**config.mk**
```make
export PLATFORM = asap7
export DESIGN_NAME = alu_multicycle_flat
export DESIGN_NICKNAME = d
export VERILOG_FILES = /design/src/rtl/alu_pkg.sv /design/src/rtl/alu_multicycle_if.sv /design/src/rtl/alu_muldiv_iter.sv /design/src/rtl/alu_multicycle.sv /design/src/flat_wrapper.sv
export SDC_FILE = /design/constraint.sdc
export NUM_CORES = 1
export LEC_CHECK = 0
export BUFFER_PORTS_ARGS = -buffer_cell BUFx4_ASAP7_75t_R
export CELL_PAD_IN_SITES_DETAIL_PLACEMENT = 1
export CELL_PAD_IN_SITES_GLOBAL_PLACEMENT = 1
export CORE_ASPECT_RATIO = 1.2
export CORE_MARGIN = 1.2
export CORE_UTILIZATION = 28
export CORNER = TC
export CTS_CLUSTER_SIZE = 25
export DETAILED_ROUTE_END_ITERATION = 7
export PLACE_DENSITY_LB_ADDON = 0.1
export SLEW_MARGIN = 20
export SYNTH_ARGS = -nofsm -noshare
export SYNTH_HDL_FRONTEND = slang
export SYNTH_SLANG_ARGS = --single-unit
```
**constraint.sdc**
```tcl
# times in ps, capacitances in fF
create_clock -name clk -period 690 [get_ports clk]
set_input_delay 69 -clock clk [delete_from_list [all_inputs] [get_ports clk]]
set_output_delay 69 -clock clk [all_outputs]
set_load 1 [all_outputs]
```
**src/rtl/alu_pkg.sv**
```systemverilog
// Shared types and helpers for the multicycle ALU: op encoding, FSM states
// and iterative-op classification.
package alu_pkg;

    typedef enum logic [3:0] {
        OP_AND  = 4'b0000,
        OP_OR   = 4'b0001,
        OP_ADD  = 4'b0010,
        OP_XOR  = 4'b0011,
        OP_NOR  = 4'b0100,
        OP_SLTU = 4'b0101,
        OP_SUB  = 4'b0110,
        OP_SLT  = 4'b0111,
        OP_SLL  = 4'b1000,
        OP_SRL  = 4'b1001,
        OP_SRA  = 4'b1010,
        OP_MULU = 4'b1100,
        OP_DIVU = 4'b1101
    } alu_op_t;

    typedef enum logic [1:0] {
        IDLE = 2'd0,
        MUL  = 2'd1,
        DIV  = 2'd2
    } alu_state_t;

    function automatic logic is_iterative(input logic [3:0] op);
        return (op == OP_MULU) || (op == OP_DIVU);
    endfunction

endpackage

```
**src/rtl/alu_multicycle_if.sv**
```systemverilog
// Request/result bundle between the control FSM (master) and the ALU (slave).
interface alu_multicycle_if #(
    parameter int unsigned WIDTH = 16
);
    logic             start;
    logic [3:0]       op;
    logic [WIDTH-1:0] a;
    logic [WIDTH-1:0] b;
    logic [WIDTH-1:0] result;
    logic [WIDTH-1:0] result_hi;
    logic             zero;
    logic             negative;
    logic             carry;
    logic             overflow;
    logic             div_by_zero;
    logic             busy;
    logic             done;

    modport master (
        output start, op, a, b,
        input  result, result_hi, zero, negative, carry, overflow,
               div_by_zero, busy, done
    );

    modport slave (
        input  start, op, a, b,
        output result, result_hi, zero, negative, carry, overflow,
               div_by_zero, busy, done
    );
endinterface

```
**src/rtl/alu_muldiv_iter.sv**
```systemverilog
// Shared iterative datapath: shift-add unsigned multiply and restoring divide,
// one bit per step. nxt_*_c expose the post-step values so the final step can
// be written straight to the output registers.
module alu_muldiv_iter #(
    parameter int unsigned WIDTH = 16
) (
    input  logic             clk,
    input  logic             reset,
    input  logic             load,
    input  logic             step,
    input  logic             div,
    input  logic [WIDTH-1:0] a,
    input  logic [WIDTH-1:0] b,
    output logic [WIDTH-1:0] nxt_lo_c,
    output logic [WIDTH-1:0] nxt_hi_c
);
    logic [WIDTH-1:0] acc_q;   // product high half / partial remainder
    logic [WIDTH-1:0] sh_q;    // multiplier / quotient shift register
    logic [WIDTH-1:0] opnd_q;  // multiplicand / divisor
    logic [WIDTH:0]   x;
    logic [WIDTH:0]   y;
    logic [WIDTH:0]   sum;

    // Divide subtracts from the shifted remainder; its sign bit is the borrow.
    always_comb begin
        x = div ? {acc_q, sh_q[WIDTH-1]} : {1'b0, acc_q};
        y = {1'b0, opnd_q};
        if (div) begin
            sum = x - y;
        end else if (sh_q[0]) begin
            sum = x + y;
        end else begin
            sum = x;
        end
        if (div) begin
            nxt_hi_c = sum[WIDTH] ? x[WIDTH-1:0] : sum[WIDTH-1:0];
            nxt_lo_c = {sh_q[WIDTH-2:0], ~sum[WIDTH]};
        end else begin
            nxt_hi_c = sum[WIDTH:1];
            nxt_lo_c = {sum[0], sh_q[WIDTH-1:1]};
        end
    end

    always_ff @(posedge clk or posedge reset) begin
        if (reset) begin
            acc_q  <= '0;
            sh_q   <= '0;
            opnd_q <= '0;
        end else if (load) begin
            acc_q  <= '0;
            sh_q   <= div ? a : b;
            opnd_q <= div ? b : a;
        end else if (step) begin
            acc_q  <= nxt_hi_c;
            sh_q   <= nxt_lo_c;
        end
    end

endmodule

```
**src/rtl/alu_multicycle.sv**
```systemverilog
// Multicycle ALU: single-cycle logic/arith/shift ops plus iterative MULU/DIVU
// under a start/busy/done handshake, with all results and flags registered.
module alu_multicycle
    import alu_pkg::*;
#(
    parameter int unsigned WIDTH = 16
) (
    input  logic               clk,
    input  logic               reset,
    alu_multicycle_if.slave    bus
);
    localparam int unsigned SHW = $clog2(WIDTH);
    localparam int unsigned CW  = $clog2(WIDTH + 1);

    alu_state_t       state_q, state_d;
    logic [CW-1:0]    cnt_q, cnt_d;
    alu_op_t          op_e;
    logic             load, step, div_sel, wr;
    logic [WIDTH-1:0] nxt_lo_c, nxt_hi_c;

    logic [WIDTH-1:0] sc_res;
    logic             sc_c, sc_v;
    logic [WIDTH:0]   add_w, sub_w;
    logic [SHW-1:0]   shamt;

    logic [WIDTH-1:0] res_d, hi_d;
    logic             c_d, v_d, dz_d;

    logic [WIDTH-1:0] result_q, result_hi_q;
    logic             zero_q, negative_q, carry_q, overflow_q, dz_q, busy_q, done_q;

    assign op_e = alu_op_t'(bus.op);

    alu_muldiv_iter #(.WIDTH(WIDTH)) u_iter (
        .clk      (clk),
        .reset    (reset),
        .load     (load),
        .step     (step),
        .div      (div_sel),
        .a        (bus.a),
        .b        (bus.b),
        .nxt_lo_c (nxt_lo_c),
        .nxt_hi_c (nxt_hi_c)
    );

    // Single-cycle result and arithmetic flags.
    always_comb begin
        sc_res = '0;
        sc_c   = 1'b0;
        sc_v   = 1'b0;
        add_w  = {1'b0, bus.a} + {1'b0, bus.b};
        sub_w  = {1'b0, bus.a} - {1'b0, bus.b};
        shamt  = bus.b[SHW-1:0];
        case (op_e)
            OP_AND:  sc_res = bus.a & bus.b;
            OP_OR:   sc_res = bus.a | bus.b;
            OP_XOR:  sc_res = bus.a ^ bus.b;
            OP_NOR:  sc_res = ~(bus.a | bus.b);
            OP_ADD: begin
                sc_res = add_w[WIDTH-1:0];
                sc_c   = add_w[WIDTH];
                sc_v   = (bus.a[WIDTH-1] == bus.b[WIDTH-1]) &&
                         (add_w[WIDTH-1] != bus.a[WIDTH-1]);
            end
            OP_SUB: begin
                sc_res = sub_w[WIDTH-1:0];
                sc_c   = sub_w[WIDTH];
                sc_v   = (bus.a[WIDTH-1] != bus.b[WIDTH-1]) &&
                         (sub_w[WIDTH-1] != bus.a[WIDTH-1]);
            end
            OP_SLTU: sc_res = WIDTH'(bus.a < bus.b);
            OP_SLT:  sc_res = WIDTH'($signed(bus.a) < $signed(bus.b));
            OP_SLL:  sc_res = bus.a << shamt;
            OP_SRL:  sc_res = bus.a >> shamt;
            OP_SRA:  sc_res = WIDTH'($signed(bus.a) >>> shamt);
            default: sc_res = '0;
        endcase
    end

    always_ff @(posedge clk or posedge reset) begin
        if (reset) begin
            state_q <= IDLE;
            cnt_q   <= '0;
        end else begin
            state_q <= state_d;
            cnt_q   <= cnt_d;
        end
    end

    // Next state, iteration control and values to write on completion.
    always_comb begin
        state_d = state_q;
        cnt_d   = cnt_q;
        load    = 1'b0;
        step    = 1'b0;
        wr      = 1'b0;
        div_sel = 1'b0;
        res_d   = '0;
        hi_d    = '0;
        c_d     = 1'b0;
        v_d     = 1'b0;
        dz_d    = 1'b0;
        case (state_q)
            IDLE: begin
                div_sel = (op_e == OP_DIVU);
                if (bus.start) begin
                    if (is_iterative(bus.op) && !(op_e == OP_DIVU && bus.b == '0)) begin
                        load    = 1'b1;
                        cnt_d   = CW'(WIDTH);
                        state_d = (op_e == OP_MULU) ? MUL : DIV;
                    end else if (op_e == OP_DIVU) begin
                        wr    = 1'b1;
                        res_d = '1;
                        hi_d  = bus.a;
                        dz_d  = 1'b1;
                    end else begin
                        wr    = 1'b1;
                        res_d = sc_res;
                        c_d   = sc_c;
                        v_d   = sc_v;
                    end
                end
            end
            MUL, DIV: begin
                div_sel = (state_q == DIV);
                step    = 1'b1;
                cnt_d   = cnt_q - CW'(1);
                if (cnt_q == CW'(1)) begin
                    wr      = 1'b1;
                    state_d = IDLE;
                    res_d   = nxt_lo_c;
                    hi_d    = nxt_hi_c;
                    v_d     = (state_q == MUL) && (nxt_hi_c != '0);
                end
            end
            default: state_d = IDLE;
        endcase
    end

    always_ff @(posedge clk or posedge reset) begin
        if (reset) begin
            result_q    <= '0;
            result_hi_q <= '0;
            zero_q      <= 1'b0;
            negative_q  <= 1'b0;
            carry_q     <= 1'b0;
            overflow_q  <= 1'b0;
            dz_q        <= 1'b0;
            busy_q      <= 1'b0;
            done_q      <= 1'b0;
        end else begin
            busy_q <= (state_d != IDLE);
            done_q <= wr;
            if (wr) begin
                result_q    <= res_d;
                result_hi_q <= hi_d;
                zero_q      <= (res_d == '0);
                negative_q  <= res_d[WIDTH-1];
                carry_q     <= c_d;
                overflow_q  <= v_d;
                dz_q        <= dz_d;
            end
        end
    end

    assign bus.result      = result_q;
    assign bus.result_hi   = result_hi_q;
    assign bus.zero        = zero_q;
    assign bus.negative    = negative_q;
    assign bus.carry       = carry_q;
    assign bus.overflow    = overflow_q;
    assign bus.div_by_zero = dz_q;
    assign bus.busy        = busy_q;
    assign bus.done        = done_q;

endmodule
```
**src/flat_wrapper.sv**
```systemverilog
// flat-port wrapper written by rule: the top's interface ports become plain ports
module alu_multicycle_flat import alu_pkg::*;
#(
    parameter int unsigned WIDTH = 16
)
  (clk, reset, bus_start, bus_op, bus_a, bus_b, bus_result, bus_result_hi, bus_zero, bus_negative, bus_carry, bus_overflow, bus_div_by_zero, bus_busy, bus_done);
  alu_multicycle_if #(.WIDTH(WIDTH)) bus_i ();
  input  logic clk;
  input  logic reset;
  input wire logic [$bits(bus_i.start)-1:0] bus_start;
  input wire logic [$bits(bus_i.op)-1:0] bus_op;
  input wire logic [$bits(bus_i.a)-1:0] bus_a;
  input wire logic [$bits(bus_i.b)-1:0] bus_b;
  output wire logic [$bits(bus_i.result)-1:0] bus_result;
  output wire logic [$bits(bus_i.result_hi)-1:0] bus_result_hi;
  output wire logic [$bits(bus_i.zero)-1:0] bus_zero;
  output wire logic [$bits(bus_i.negative)-1:0] bus_negative;
  output wire logic [$bits(bus_i.carry)-1:0] bus_carry;
  output wire logic [$bits(bus_i.overflow)-1:0] bus_overflow;
  output wire logic [$bits(bus_i.div_by_zero)-1:0] bus_div_by_zero;
  output wire logic [$bits(bus_i.busy)-1:0] bus_busy;
  output wire logic [$bits(bus_i.done)-1:0] bus_done;
  assign bus_i.start = bus_start;
  assign bus_i.op = bus_op;
  assign bus_i.a = bus_a;
  assign bus_i.b = bus_b;
  assign bus_result = bus_i.result;
  assign bus_result_hi = bus_i.result_hi;
  assign bus_zero = bus_i.zero;
  assign bus_negative = bus_i.negative;
  assign bus_carry = bus_i.carry;
  assign bus_overflow = bus_i.overflow;
  assign bus_div_by_zero = bus_i.div_by_zero;
  assign bus_busy = bus_i.busy;
  assign bus_done = bus_i.done;
  alu_multicycle #(.WIDTH(WIDTH)) u_core (.clk(clk), .reset(reset), .bus(bus_i));
endmodule
```
# Yosys cells after proc, flatten, opt, wreduce, memory -nomap -nowiden
# Index checks and enable logic that the tools add are counted.
# Widths: inputs -> output; s select.
# classes
n_addsub	5
mul	0
div	0
order_cmp	2
eq_ne	21
shifts	3
muxes	55
bitwise	5
n_reduce_logical	17
# op_table
op	count
$mux 16	17
$pmux 16 s11	1
$pmux 16 s2	2
$mux 17	3
$logic_not 16->1	2
$lt 16x16->1	2
$eq 4x4->1 const B	5
$mux 1	19
$add 16x16->17	1
$add 17x16->17	1
$sub 16x16->17	1
$sub 17x16->17	1
$and 16x16->16	1
$eq 4x3->1 const B	4
$not 16->16	1
$or 16x16->16	1
$reduce_bool 16->1	1
$shl 16x4->16	1
$shr 16x4->16	1
$sshr 16x4->16	1
$xor 16x16->16	1
$mux 5	2
$pmux 1 s2	5
$pmux 5 s2	1
21 further kinds	33
# word_totals
register_bits	94
latch_bits	0
ramBits	0
rom_bits	0
in_bits	39
out_inout_bits	39
word_cells	122
mem_count	0

# Longest topological paths before layout
# Gate-level depths: netlist of the first run.
# logic_depth
ltp_word	13
ltp_mapped	22
depth_no_buf	19

# Modules after synthesis
# A second synthesis of the first run with hierarchy kept.
# unflattened
cells_unflattened	1743
area_unflattened_um2	202.006
# by_module_without_submodules
module	instances	cells_each	area_each_um2	seq_area_each_um2
alu_multicycle	1	974	109.860	17.059
alu_muldiv_iter	1	769	92.146	18.196

# Worst setup path before layout of the first run
# No wires, ideal clock.
# synth_timing
path_type	input to register
start	in bus_op[1]
end	reg u_core.overflow_q, in the netlist u_core.bus.overflow
setup_time_ps	8.4
arrival_ps	693.3
required_ps	681.6
path_slack_ps	-11.7
stages	22
path_buffers	4
path_cell_list	BUFx3 > INVx2 > AO31x2 > BUFx6f > BUFx3 > AND3x1 > NOR2x1 > FAx1 > AND3x1 > AND4x1 > AO21x1 > OR4x1 > MAJx2 > OA221x2 > OA21x2 > OA21x2 > BUFx2 > AND4x1 > AOI211x1 > OR5x1 > OR4x1 > AO21x2
# synth_via
elab_chain_cells	12
word_cells_on_any_way	27
cone_classes	add/sub: 2; eq/ne: 4; mux: 15; reduce/logical: 6
# synth_lines
item	line	text
from (decl)	flat_wrapper.sv:11	input wire logic [$bits(bus_i.op)-1:0] bus_op;
$eq 4x4->1	--	
$pmux 1 s2	alu_multicycle.sv:103	case (state_q)
$mux 17	alu_muldiv_iter.sv:26	x = div ? {acc_q, sh_q[WIDTH-1]} : {1'b0, acc_q};
$add 17x16->17	alu_muldiv_iter.sv:31	sum = x + y;
$mux 17	alu_muldiv_iter.sv:30	end else if (sh_q[0]) begin
$mux 17	alu_muldiv_iter.sv:28	if (div) begin
$mux 16	alu_muldiv_iter.sv:36	nxt_hi_c = sum[WIDTH] ? x[WIDTH-1:0] : sum[WIDTH-1:0];
$mux 16	alu_muldiv_iter.sv:35	if (div) begin
$reduce_bool 16->1	alu_multicycle.sv:133	v_d = (state_q == MUL) && (nxt_hi_c != '0);
$logic_and 1x1->1	alu_multicycle.sv:133	
$mux 1	alu_multicycle.sv:128	if (cnt_q == CW'(1)) begin
$pmux 1 s2	alu_multicycle.sv:103	
to (signal assigned)	alu_multicycle.sv:160	overflow_q <= v_d;
to (decl)	alu_multicycle.sv:30	logic zero_q, negative_q, carry_q, overflow_q, dz_q, busy_q, done_q;
# Several ways; a longest one is shown, not always the timed one.
# A chain may end at the register's enable or synchronous reset.

# Worst setup path after layout of the first run
# layout_timing
start	reg u_core.state_q[1]
end	reg u_core.overflow_q, in the netlist u_core.bus.overflow
# layout_via
elab_chain_cells	13
word_cells_on_any_way	17
cone_classes	add/sub: 2; eq/ne: 2; mux: 9; reduce/logical: 4
# layout_lines
item	line	text
from (decl)	alu_multicycle.sv:15	alu_state_t state_q, state_d;
from (signal assigned)	alu_multicycle.sv:85	state_q <= state_d;
$eq 2x1->1 or $eq 2x2->1 (tied branches)	alu_multicycle.sv:103, alu_multicycle.sv:133, alu_multicycle.sv:125	
$reduce_or 2->1	alu_multicycle.sv:103	
$pmux 1 s2	alu_multicycle.sv:103	
$mux 17	alu_muldiv_iter.sv:26	
$add 17x16->17	alu_muldiv_iter.sv:31	
$mux 17	alu_muldiv_iter.sv:30	
$mux 17	alu_muldiv_iter.sv:28	
$mux 16	alu_muldiv_iter.sv:36	
$mux 16	alu_muldiv_iter.sv:35	
$reduce_bool 16->1	alu_multicycle.sv:133	
$logic_and 1x1->1	alu_multicycle.sv:133	
$mux 1	alu_multicycle.sv:128	
$pmux 1 s2	alu_multicycle.sv:103	
# Several ways; a longest one is shown, not always the timed one.

==> flow_summary_export.csv, run 1 <==
group,metric,value,unit
detailed_routing,viasPerCell,9.00,
die,pin_count,78,
die,die_w,26.9,um
power_and_ir_drop,p_int,1.09,mW
run_status,status,"finished, final reports clean",
critical_path,max_stage_delay,68,ps
clock_tree,cts_tree,"done",
power_and_ir_drop,switchingPower,1.01,mW
detailed_routing,drtAntennaViolNets,0,
grt,grt_pass1_vias,16623,
logic_synthesis,synth-main-ff-cell,"DFFASRHQNx1",
placed_design,port_buffers,77,
die,start_util,28.4,%
grt,track_usage,11.0,%
die,fp.dieH,31.8,um
grt,grt_max_degree,67,
critical_path,path_cells,"INVx1, AO31x2, BUFx6f, NAND2x1, AO21x1, XNOR2x2, AND3x1, AO31x2, XNOR2x1, AO21x1, BUFx3, AOI211x1, OR5x1, OR4x1, AO21x2",
layout,nets,1919,
logic_synthesis,avgSynthCellArea,0.114,um^2
grt,grt.overflow.total,0,
critical_path,arrival,715,ps
clock_tree,cts_buffers,9,
power_and_ir_drop,switching_share,48.1,%
die,placement_rows,108,
logic_synthesis,yosys_warnings,1,
critical_path,path_depth,15,
sta,finClkSkew,7.55,ps
power_and_ir_drop,clock_power_share,5.9,%
sta,layout_min_cycle_time,660,ps
min_path,min_path_type,"primary input to async pin",
die,die-area,858,um^2
flow_run,maxCapViolCount,0,
clock_tree,cts.clk_slew.worst_paths,21,ps
detailed_routing,wl_m3,4.43,mm
sta,rsz0062_at_grt,"no",
sta,tns,0,ps
critical_path,path_buf_inv,3,
sta,finalSetupViolations,0,
power_and_ir_drop,combPwrFrac,78.3,%
critical_path,reg2reg_depth,15,
power_and_ir_drop,seq_power_share,15.8,%
critical_path,crit_slowest_cell,"DFFASRHQNx1",
clock_tree,cts.path.max_buffers,2,
clock_tree,ctsHoldBuffers,0,
detailed_routing,drt_iter0_drc,470,
clock_tree,cts_resized,0,
die,core_area,713,um^2
critical_path,cp-start-kind,"register",
detailed_routing,wl_per_cell,3.89,um
logic_synthesis,synth-seq-area-share,17.4,%
sta,hold_violations,0,
sta,hold_slack,44.2,ps
logic_synthesis,ys_async_sr_fraction,100,%
critical_path,crit_type,"register to register",
detailed_routing,dr_wl_m4,405,um
sta,post-route-period-util,95.7,%
sta,slew_headroom,39.4,%
grt,grt_pass1_wl,11.4,mm
layout,diodes,0,
detailed_routing,dr.max_layer_used,"M5",
critical_path,end_kind,"register",
clock_tree,clk_latency,62,ps
critical_path,cp_max_fo,66,
detailed_routing,drt-total-wl,8.14,mm
critical_path,critical_path_required,744,ps
layout,syn_to_final_growth,7.99,%
detailed_routing,num_vias,18853,
placed_design,gp_congestion,0.620,
clock_tree,clkSinkCount,93,
sta,slew_viol_final,0,
layout,post-route-util,30.6,%
power_and_ir_drop,vdd_drop_max,2.42,mV
placed_design,hpwlAfterDp,6.24,mm
detailed_routing,dr.pass1.iters,4,
critical_path,cp_top_family,"compound AO/OA/AOI/OAI gates",
clock_tree,postCtsSetupRepairBufs,0,
detailed_routing,route.detailed.drc,0,
logic_synthesis,ys_ff_latch,93,
power_and_ir_drop,p_per_area,9630,nW/um^2
sta,fmax,1.51,GHz
layout,drive_gt1_share,36.4,%
sta,worst_slew_pin_slew,194,ps
detailed_routing,m2_length,3.12,mm
logic_synthesis,synth_area,202,um^2
clock_tree,cts_root_buf,"BUFx8",
clock_tree,cts_max_level,3,
logic_synthesis,syn_inst,1778,
power_and_ir_drop,p_leak,170,nW
logic_synthesis,yosysUniqueCellTypes,53,
==> cell usage in the layout (no fill, tap or decap), types with 8 or more instances in the layout <==
master       instances
AO21x1             168
INVx1              145
OA21x2             122
NAND2x1            116
AND2x2             103
OR3x1               94
DFFASRHQNx1         93
TIEHIx1             93
AND3x1              87
OA211x2             85
BUFx3               81
BUFx4               77
NOR2x1              57
AND4x1              54
AOI21x1             48
AO221x1             48
OR4x1               42
XNOR2x2             42
OAI21x1             40
OR2x2               38
AO32x1              37
MAJx2               34
OA22x2              18
AOI211x1            13
XOR2x2              12
NOR3x1               9
BUFx8                9
BUFx6f               8
==> cell usage after synthesis (9+ instances only) <==
cell	number	area share (%)
OA211x2	85	4.9
OR3x1	94	4.1
OA21x2	122	6.2
AO221x1	48	3.5
OR4x1	42	2.1
XNOR2x2	42	3.3
MAJx2	34	2.2
OAI21x1	40	2.3
OR2x2	38	1.6
AND2x2	103	4.5
NOR3x1	9	0.71
NOR2x1	58	2.5
AOI211x1	13	1.1
AND3x1	88	3.8
XOR2x2	12	0.95
AND4x1	54	2.7
AOI21x1	48	2.8
INVx1	146	3.2
DFFASRHQNx1	93	17
BUFx2	165	5.9
AO32x1	37	2.1
OA22x2	18	1.3
AO21x1	168	7.3
NAND2x1	116	5.0
==> final timing paths <==
check / startpoint / endpoint / slack (ps)
min in group clk: bus_a[6] / u_core.bus.result_hi[6] / 52
worst min register to register: u_core.bus.result[11] / u_core.bus.result[11] / 56
worst max register to register: u_core.state_q[1] / u_core.bus.overflow / 30
worst min-delay path: reset / u_core.u_iter.acc_q[10] / 44
max in group asynchronous: reset / u_core.u_iter.opnd_q[2] / 489
worst max-delay path: u_core.state_q[1] / u_core.bus.overflow / 30
==> power by group through the flow <==
stage / clock network, mW / logic, mW / registers (mW)
floorplan: 0 / 1.36 / 0.281
global placement: 0 / 1.64 / 0.339
detailed placement: 0 / 1.64 / 0.339
CTS: 0.127 / 1.65 / 0.335
global route: 0.132 / 1.71 / 0.341
finish: 0.124 / 1.65 / 0.333
==> stage by stage <==
step                      setup WS, ps  power (mW)  area [um^2]  instances
after floorplan                   5.33        1.65          207       1870
after global placement            14.5        1.98          216       2078
after detailed placement          9.52        1.98          216       2078
after CTS                         38.5        2.11          218       2094
after global routing              16.3        2.19          218       2094
final                             29.6        2.10          218       2094
==> kinds of logic after synthesis <==
logic type | Yosys count | synth area share (%)
fa+ha+maj | 41 | 2.91
flops | 93 | 17.4
buf+inv | 324 | 9.82
compound gates | 642 | 37.0
simple gates | 621 | 28.4
other cells | 1 | 0.0216
xor+xnor | 56 | 4.45
==> registers in the layout, indices dropped and copies added, names as in the netlist, 2 cells and up <==
register and cells:
u_core.cnt_q 5, u_core.bus.result_hi 16, u_core.bus.result 15, u_core.u_iter.acc_q 16, u_core.u_iter.opnd_q 16, u_core.state_q 2, u_core.u_iter.sh_q 16
==> layout make-up <==
cell class / count / area (um^2)
Tap cell: 216 / 6.30
Timing Repair Buffer: 167 / 16.3
Inverter: 149 / 6.62
Sequential cell: 93 / 35.3
Clock inverter: 7 / 1.01
Tie cell: 93 / 4.07
Fill cell: 4095 / 495
Clock buffer: 9 / 1.57
Multi-Input combinational cell: 1360 / 147
==> metal layers <==
metal,global-route usage [%],vias to the layer above
M3,25.6,909
M1,-,6574
M6,0,0
M2,23.9,11268
M7,0,-
M4,1.22,102
M5,1.97,0
(Power assumes the default switching activity.)
==> inputs of run 2 (changes only) <==
- RECOVER_POWER: default -> 25
==> flow_summary_export.csv, run 2 (synthesized netlist as in run 1, its figures left out) <==
group,metric,value,unit
run_status,status,"finished with violations",
run_status,violations,"capacitance limit, slew limit",
sta,slew_viol_final,53,
flow_run,maxCapViolCount,1,
sta,rsz0062_at_grt,"no",
critical_path,max_stage_delay,68,ps
power_and_ir_drop,clock_power_share,5.9,%
critical_path,crit_type,"register to register",
sta,post-route-period-util,95.7,%
clock_tree,cts_buffers,9,
placed_design,gp_congestion,0.620,
detailed_routing,num_vias,18843,
power_and_ir_drop,combPwrFrac,78.3,%
grt,grt.overflow.total,0,
die,placement_rows,108,
die,core_area,713,um^2
clock_tree,cts_tree,"done",
detailed_routing,route.detailed.drc,0,
layout,final_cell_mix,"AO21x1 (168), INVx1 (146), OA21x2 (122)",
die,fp.dieH,31.8,um
placed_design,hpwlAfterDp,6.24,mm
layout,diodes,0,
detailed_routing,wl_per_cell,3.89,um
layout,final_common_cell,"AO21x1",
clock_tree,cts_resized,0,
critical_path,reg2reg_slack,30,ps
sta,worst_slew_pin_slew,492,ps
power_and_ir_drop,p_leak,170,nW
grt,grt_pass1_wl,11.4,mm
detailed_routing,drt_iter0_drc,470,
sta,hold_slack,52.0,ps
grt,grt_pass1_vias,16623,
grt,track_usage,11.0,%
sta,finalSetupViolations,0,
layout,instances_no_fill,2094,
critical_path,path_cells,"INVx1, AO31x2, BUFx6f, NAND2x1, AO21x1, XNOR2x2, AND3x1, AO31x2, XNOR2x1, AO21x1, BUFx3, AOI211x1, OR5x1, OR4x1, AO21x2",
clock_tree,clkSinkCount,93,
die,pin_count,78,
critical_path,end_kind,"register",
grt,grt_max_degree,67,
power_and_ir_drop,switching_share,48.1,%
layout,num-fill-cells,4095,
critical_path,reg2reg_to,"u_core.bus.overflow",
power_and_ir_drop,power,2.10,mW
clock_tree,cts.path.max_buffers,2,
critical_path,reg2reg_depth,15,
min_path,min_path_type,"primary input to register",
clock_tree,postCtsSetupRepairBufs,0,
clock_tree,ctsHoldBuffers,0,
sta,finClkSkew,7.55,ps
power_and_ir_drop,seq_power_share,15.8,%
detailed_routing,wl_m3,4.43,mm
layout,nets,1919,
power_and_ir_drop,vdd_drop_max,2.42,mV
detailed_routing,drt-total-wl,8.14,mm
die,start_util,28.4,%
power_and_ir_drop,p_per_area,9640,nW/um^2
critical_path,endpoint,"u_core.bus.overflow",
critical_path,crit_slowest_cell,"DFFASRHQNx1",
clock_tree,clk_latency,62,ps
layout,drive_gt1_share,36.3,%
placed_design,port_buffers,77,
critical_path,arrival,715,ps
detailed_routing,viasPerCell,9.00,
clock_tree,cts_max_level,3,
sta,tns,0,ps
detailed_routing,m2_length,3.12,mm
detailed_routing,drtAntennaViolNets,0,
critical_path,cp-start-kind,"register",
clock_tree,cts.clk_slew.worst_paths,21,ps
sta,hold_violations,0,
sta,fmax,1.51,GHz
detailed_routing,dr.pass1.iters,4,
power_and_ir_drop,p_int,1.09,mW
power_and_ir_drop,switchingPower,1.01,mW
clock_tree,cts_root_buf,"BUFx8",
critical_path,crit_path_start,"u_core.state_q[1]",
sta,slew_headroom,-53.6,%
die,die_w,26.9,um
critical_path,r2r-start,"u_core.state_q[1]",
sta,layout_min_cycle_time,660,ps
die,die-area,858,um^2
critical_path,critical_path_required,744,ps
placed_design,dp_cells,2078,
layout,syn_to_final_growth,7.96,%
detailed_routing,dr_wl_m4,405,um
critical_path,cp_max_fo,66,
[run 2: changes by cell type in the layout (fill, tap and decap cells not counted)]
| cell | delta |
|---|---|
| BUFx3 | -1 |
| INVx1 | +1 |
| INVx3 | -1 |
| BUFx2 | +1 |
[run 2: cell type report]
class,instances,area [um^2],share of cell area [%]
Clock buffer,9,1.57,0.721
Clock inverter,7,1.01,0.461
Inverter,149,6.59,3.02
Multi-Input combinational cell,1360,147,67.4
Sequential cell,93,35.3,16.1
Tap cell,216,6.30,2.88
Tie cell,93,4.07,1.86
Timing Repair Buffer,167,16.3,7.46
[run 2: through the flow]
step	util [%]	cell area [um^2]	setup slack, ps
detailed placement	30.3	216	9.52
floorplan	-	207	5.33
global placement	30.3	216	14.5
finish	30.6	218	29.7
CTS	30.6	218	38.5
global route	30.6	218	16.3
[run 2: worst max-delay path: cells and delay by family (launching register included)]
| kind | cells | cell delay (ps) |
|---|---|---|
| XOR/XNOR | 2 | 69 |
| buffers and inverters | 3 | 86 |
| AND/OR/NAND/NOR | 4 | 186 |
| flip-flops | 1 | 68 |
| AO/OA/AOI/OAI | 6 | 201 |
[run 2: power by group through the flow]
stage	sequential [mW]	clock, mW	combinational, mW
floorplan	0.281	0	1.36
global placement	0.339	0	1.64
detailed placement	0.339	0	1.64
CTS	0.335	0.127	1.65
global route	0.341	0.132	1.71
finish	0.334	0.124	1.65
[run 2: worst min path at each step]
stage,startpoint,to,cells after the start,slack (ps)
after floorplan,u_core.bus.result[6],u_core.bus.result[6],1,55
final,bus_a[6],u_core.bus.result_hi[6],2,52
after global routing,bus_a[6],u_core.bus.result_hi[6],2,49
after CTS,reset,u_core.u_iter.acc_q[10],2,45
after global placement,u_core.bus.result[14],u_core.bus.result[14],1,57
after detailed placement,u_core.bus.result[12],u_core.bus.result[12],1,57
[run 2: layer usage]
| metal | vias up | GRT usage, % | share of wire, % |
|---|---|---|---|
| M1 | 6574 | - | - |
| M2 | 11260 | 23.9 | 38 |
| M3 | 907 | 25.6 | 54 |
| M4 | 102 | 1.22 | 5.0 |
| M5 | 0 | 1.97 | 2.3 |
| M6 | 0 | 0 | 0 |
| M7 | - | 0 | 0 |
==> inputs of run 3 (changes only) <==
- CORE_ASPECT_RATIO: 1.2 -> 0.75
- CORE_MARGIN: 1.2 -> 2
==> flow_summary_export.csv, run 3 (synthesized netlist as in run 1, its figures left out) <==
group,metric,value,unit
critical_path,cp_top_family,"simple AND/OR/NAND/NOR gates",
critical_path,max_stage_delay,76,ps
power_and_ir_drop,p_leak,172,nW
layout,nets,1934,
power_and_ir_drop,combPwrFrac,78.2,%
die,die-area,956,um^2
clock_tree,cts_buffers,9,
critical_path,path_buf_inv,3,
detailed_routing,drt-total-wl,8.33,mm
die,fp.dieH,27.3,um
critical_path,cp-start-kind,"register",
detailed_routing,dr.pass1.iters,4,
placed_design,hpwlAfterDp,6.43,mm
detailed_routing,viasPerCell,9.22,
grt,grt_max_degree,94,
detailed_routing,wl_per_cell,3.96,um
power_and_ir_drop,seq_power_share,16.0,%
sta,finalWorstSetupSlack,20.4,ps
detailed_routing,m2_length,3.92,mm
detailed_routing,num_vias,19409,
sta,slew_headroom,14.9,%
power_and_ir_drop,clock_power_share,5.9,%
placed_design,gp_congestion,0.612,
critical_path,critical_path_required,747,ps
layout,post-route-util,31.0,%
detailed_routing,route.detailed.drc,0,
layout,final_common_cell,"AO21x1",
clock_tree,postCtsSetupRepairBufs,0,
power_and_ir_drop,switchingPower,1.03,mW
sta,hold_slack,51.8,ps
die,pin_count,78,
die,die_w,35.0,um
clock_tree,cts_tree,"done",
flow_run,maxCapViolCount,0,
layout,diodes,0,
sta,post-route-period-util,97.0,%
power_and_ir_drop,switching_share,47.7,%
sta,worst_slew_pin_slew,272,ps
sta,slew_viol_final,0,
sta,finalSetupViolations,0,
power_and_ir_drop,p_int,1.13,mW
clock_tree,cts_root_buf,"BUFx8",
power_and_ir_drop,p_per_area,9780,nW/um^2
clock_tree,cts.path.max_buffers,2,
min_path,min_path_type,"primary input to register",
detailed_routing,wl_m3,3.45,mm
grt,track_usage,10.1,%
critical_path,reg2reg_depth,16,
clock_tree,cts.clk_slew.worst_paths,22,ps
run_status,status,"finished, final reports clean",
sta,tns,0,ps
critical_path,reg2reg_slack,20,ps
critical_path,endpoint,"u_core.bus.overflow",
placed_design,port_buffers,77,
placed_design,pre_cts_slack,-0.442,ps
layout,stdcell_area,220,um^2
clock_tree,cts_max_level,3,
layout,syn_to_final_growth,8.78,%
critical_path,arrival,726,ps
power_and_ir_drop,vdd_drop_max,3.41,mV
critical_path,cp_max_fo,66,
critical_path,crit_path_start,"u_core.state_q[1]",
power_and_ir_drop,power,2.15,mW
critical_path,path_depth,16,
grt,grt_pass1_wl,11.5,mm
placed_design,place_area,217,um^2
critical_path,path_cells,"INVx1, AO31x2, BUFx6f, AND3x1, NOR3x1, AO221x1, MAJx2, MAJx2, AO31x2, XNOR2x1, BUFx6f, OA211x2, OR4x1, OR5x1, OR4x1, AO21x2",
sta,hold_violations,0,
detailed_routing,dr_wl_m4,859,um
grt,grt.overflow.total,0,
critical_path,crit_slowest_cell,"DFFASRHQNx1",
grt,grt_pass1_vias,16170,
sta,finClkSkew,4.41,ps
critical_path,r2r-start,"u_core.state_q[1]",
clock_tree,clkSinkCount,93,
critical_path,crit_type,"register to register",
sta,fmax,1.49,GHz
die,core_area,710,um^2
clock_tree,clk_latency,62,ps
layout,final_cell_mix,"AO21x1 (167), INVx1 (146), OA21x2 (122)",
die,placement_rows,85,
detailed_routing,drtAntennaViolNets,0,
placed_design,dp_cells,2089,
critical_path,end_kind,"register",
die,start_util,28.5,%
sta,layout_min_cycle_time,670,ps
detailed_routing,drt_iter0_drc,603,
layout,instances_no_fill,2106,
layout,drive_gt1_share,36.9,%
critical_path,reg2reg_to,"u_core.bus.overflow",
sta,rsz0062_at_grt,"no",
run 3: changes by cell type in the layout (fill, tap and decap cells not counted), sizes merged:
cell	change
BUF	+16
INV	-2
CKINVDC	+1
run 3: how the worst min path moves through the flow:
stage / start / end / slack (ps) / cells past startpoint
2_1_floorplan: u_core.bus.result[6] / u_core.bus.result[6] / 55 / 1
3_3_place_gp: u_core.bus.result[10] / u_core.bus.result[10] / 57 / 1
3_5_place_dp: u_core.bus.result[10] / u_core.bus.result[10] / 57 / 1
4_1_cts: reset / u_core.bus.done / 43 / 3
5_1_grt: bus_a[6] / u_core.bus.result_hi[6] / 50 / 2
6_report: bus_a[6] / u_core.bus.result_hi[6] / 52 / 2
run 3: cell type report:
cell class / instances / area [um^2]
tie cells: 93 / 4.07
repair buffers: 182 / 17.8
multi-input cells: 1360 / 147
flip-flops and latches: 93 / 35.3
clock inverters: 6 / 1.08
clock buffers: 10 / 1.75
inverters: 149 / 6.59
well taps: 213 / 6.21
fillers: 4138 / 490
run 3: power groups by stage:
stage,Sequential [mW],Combinational [mW],Clock (mW)
6_report,0.344,1.68,0.126
3_5_place_dp,0.347,1.67,0
3_3_place_gp,0.346,1.67,0
2_1_floorplan,0.281,1.36,0
4_1_cts,0.344,1.68,0.129
5_1_grt,0.350,1.75,0.134
run 3: per-layer routing:
layer	track usage [%]	part of all wire, %	up-vias
M4	3.17	10	90
M3	17.1	41	1326
M1	-	-	6605
M5	0.913	1.2	0
M2	27.8	47	11388
M6	0	0	0
M7	0	0	-
run 3: timing repair:
item	4_1_cts	5_1_grt
resized for setup	0	1
hold buffers	0	0
setup endpoints to repair	0	1
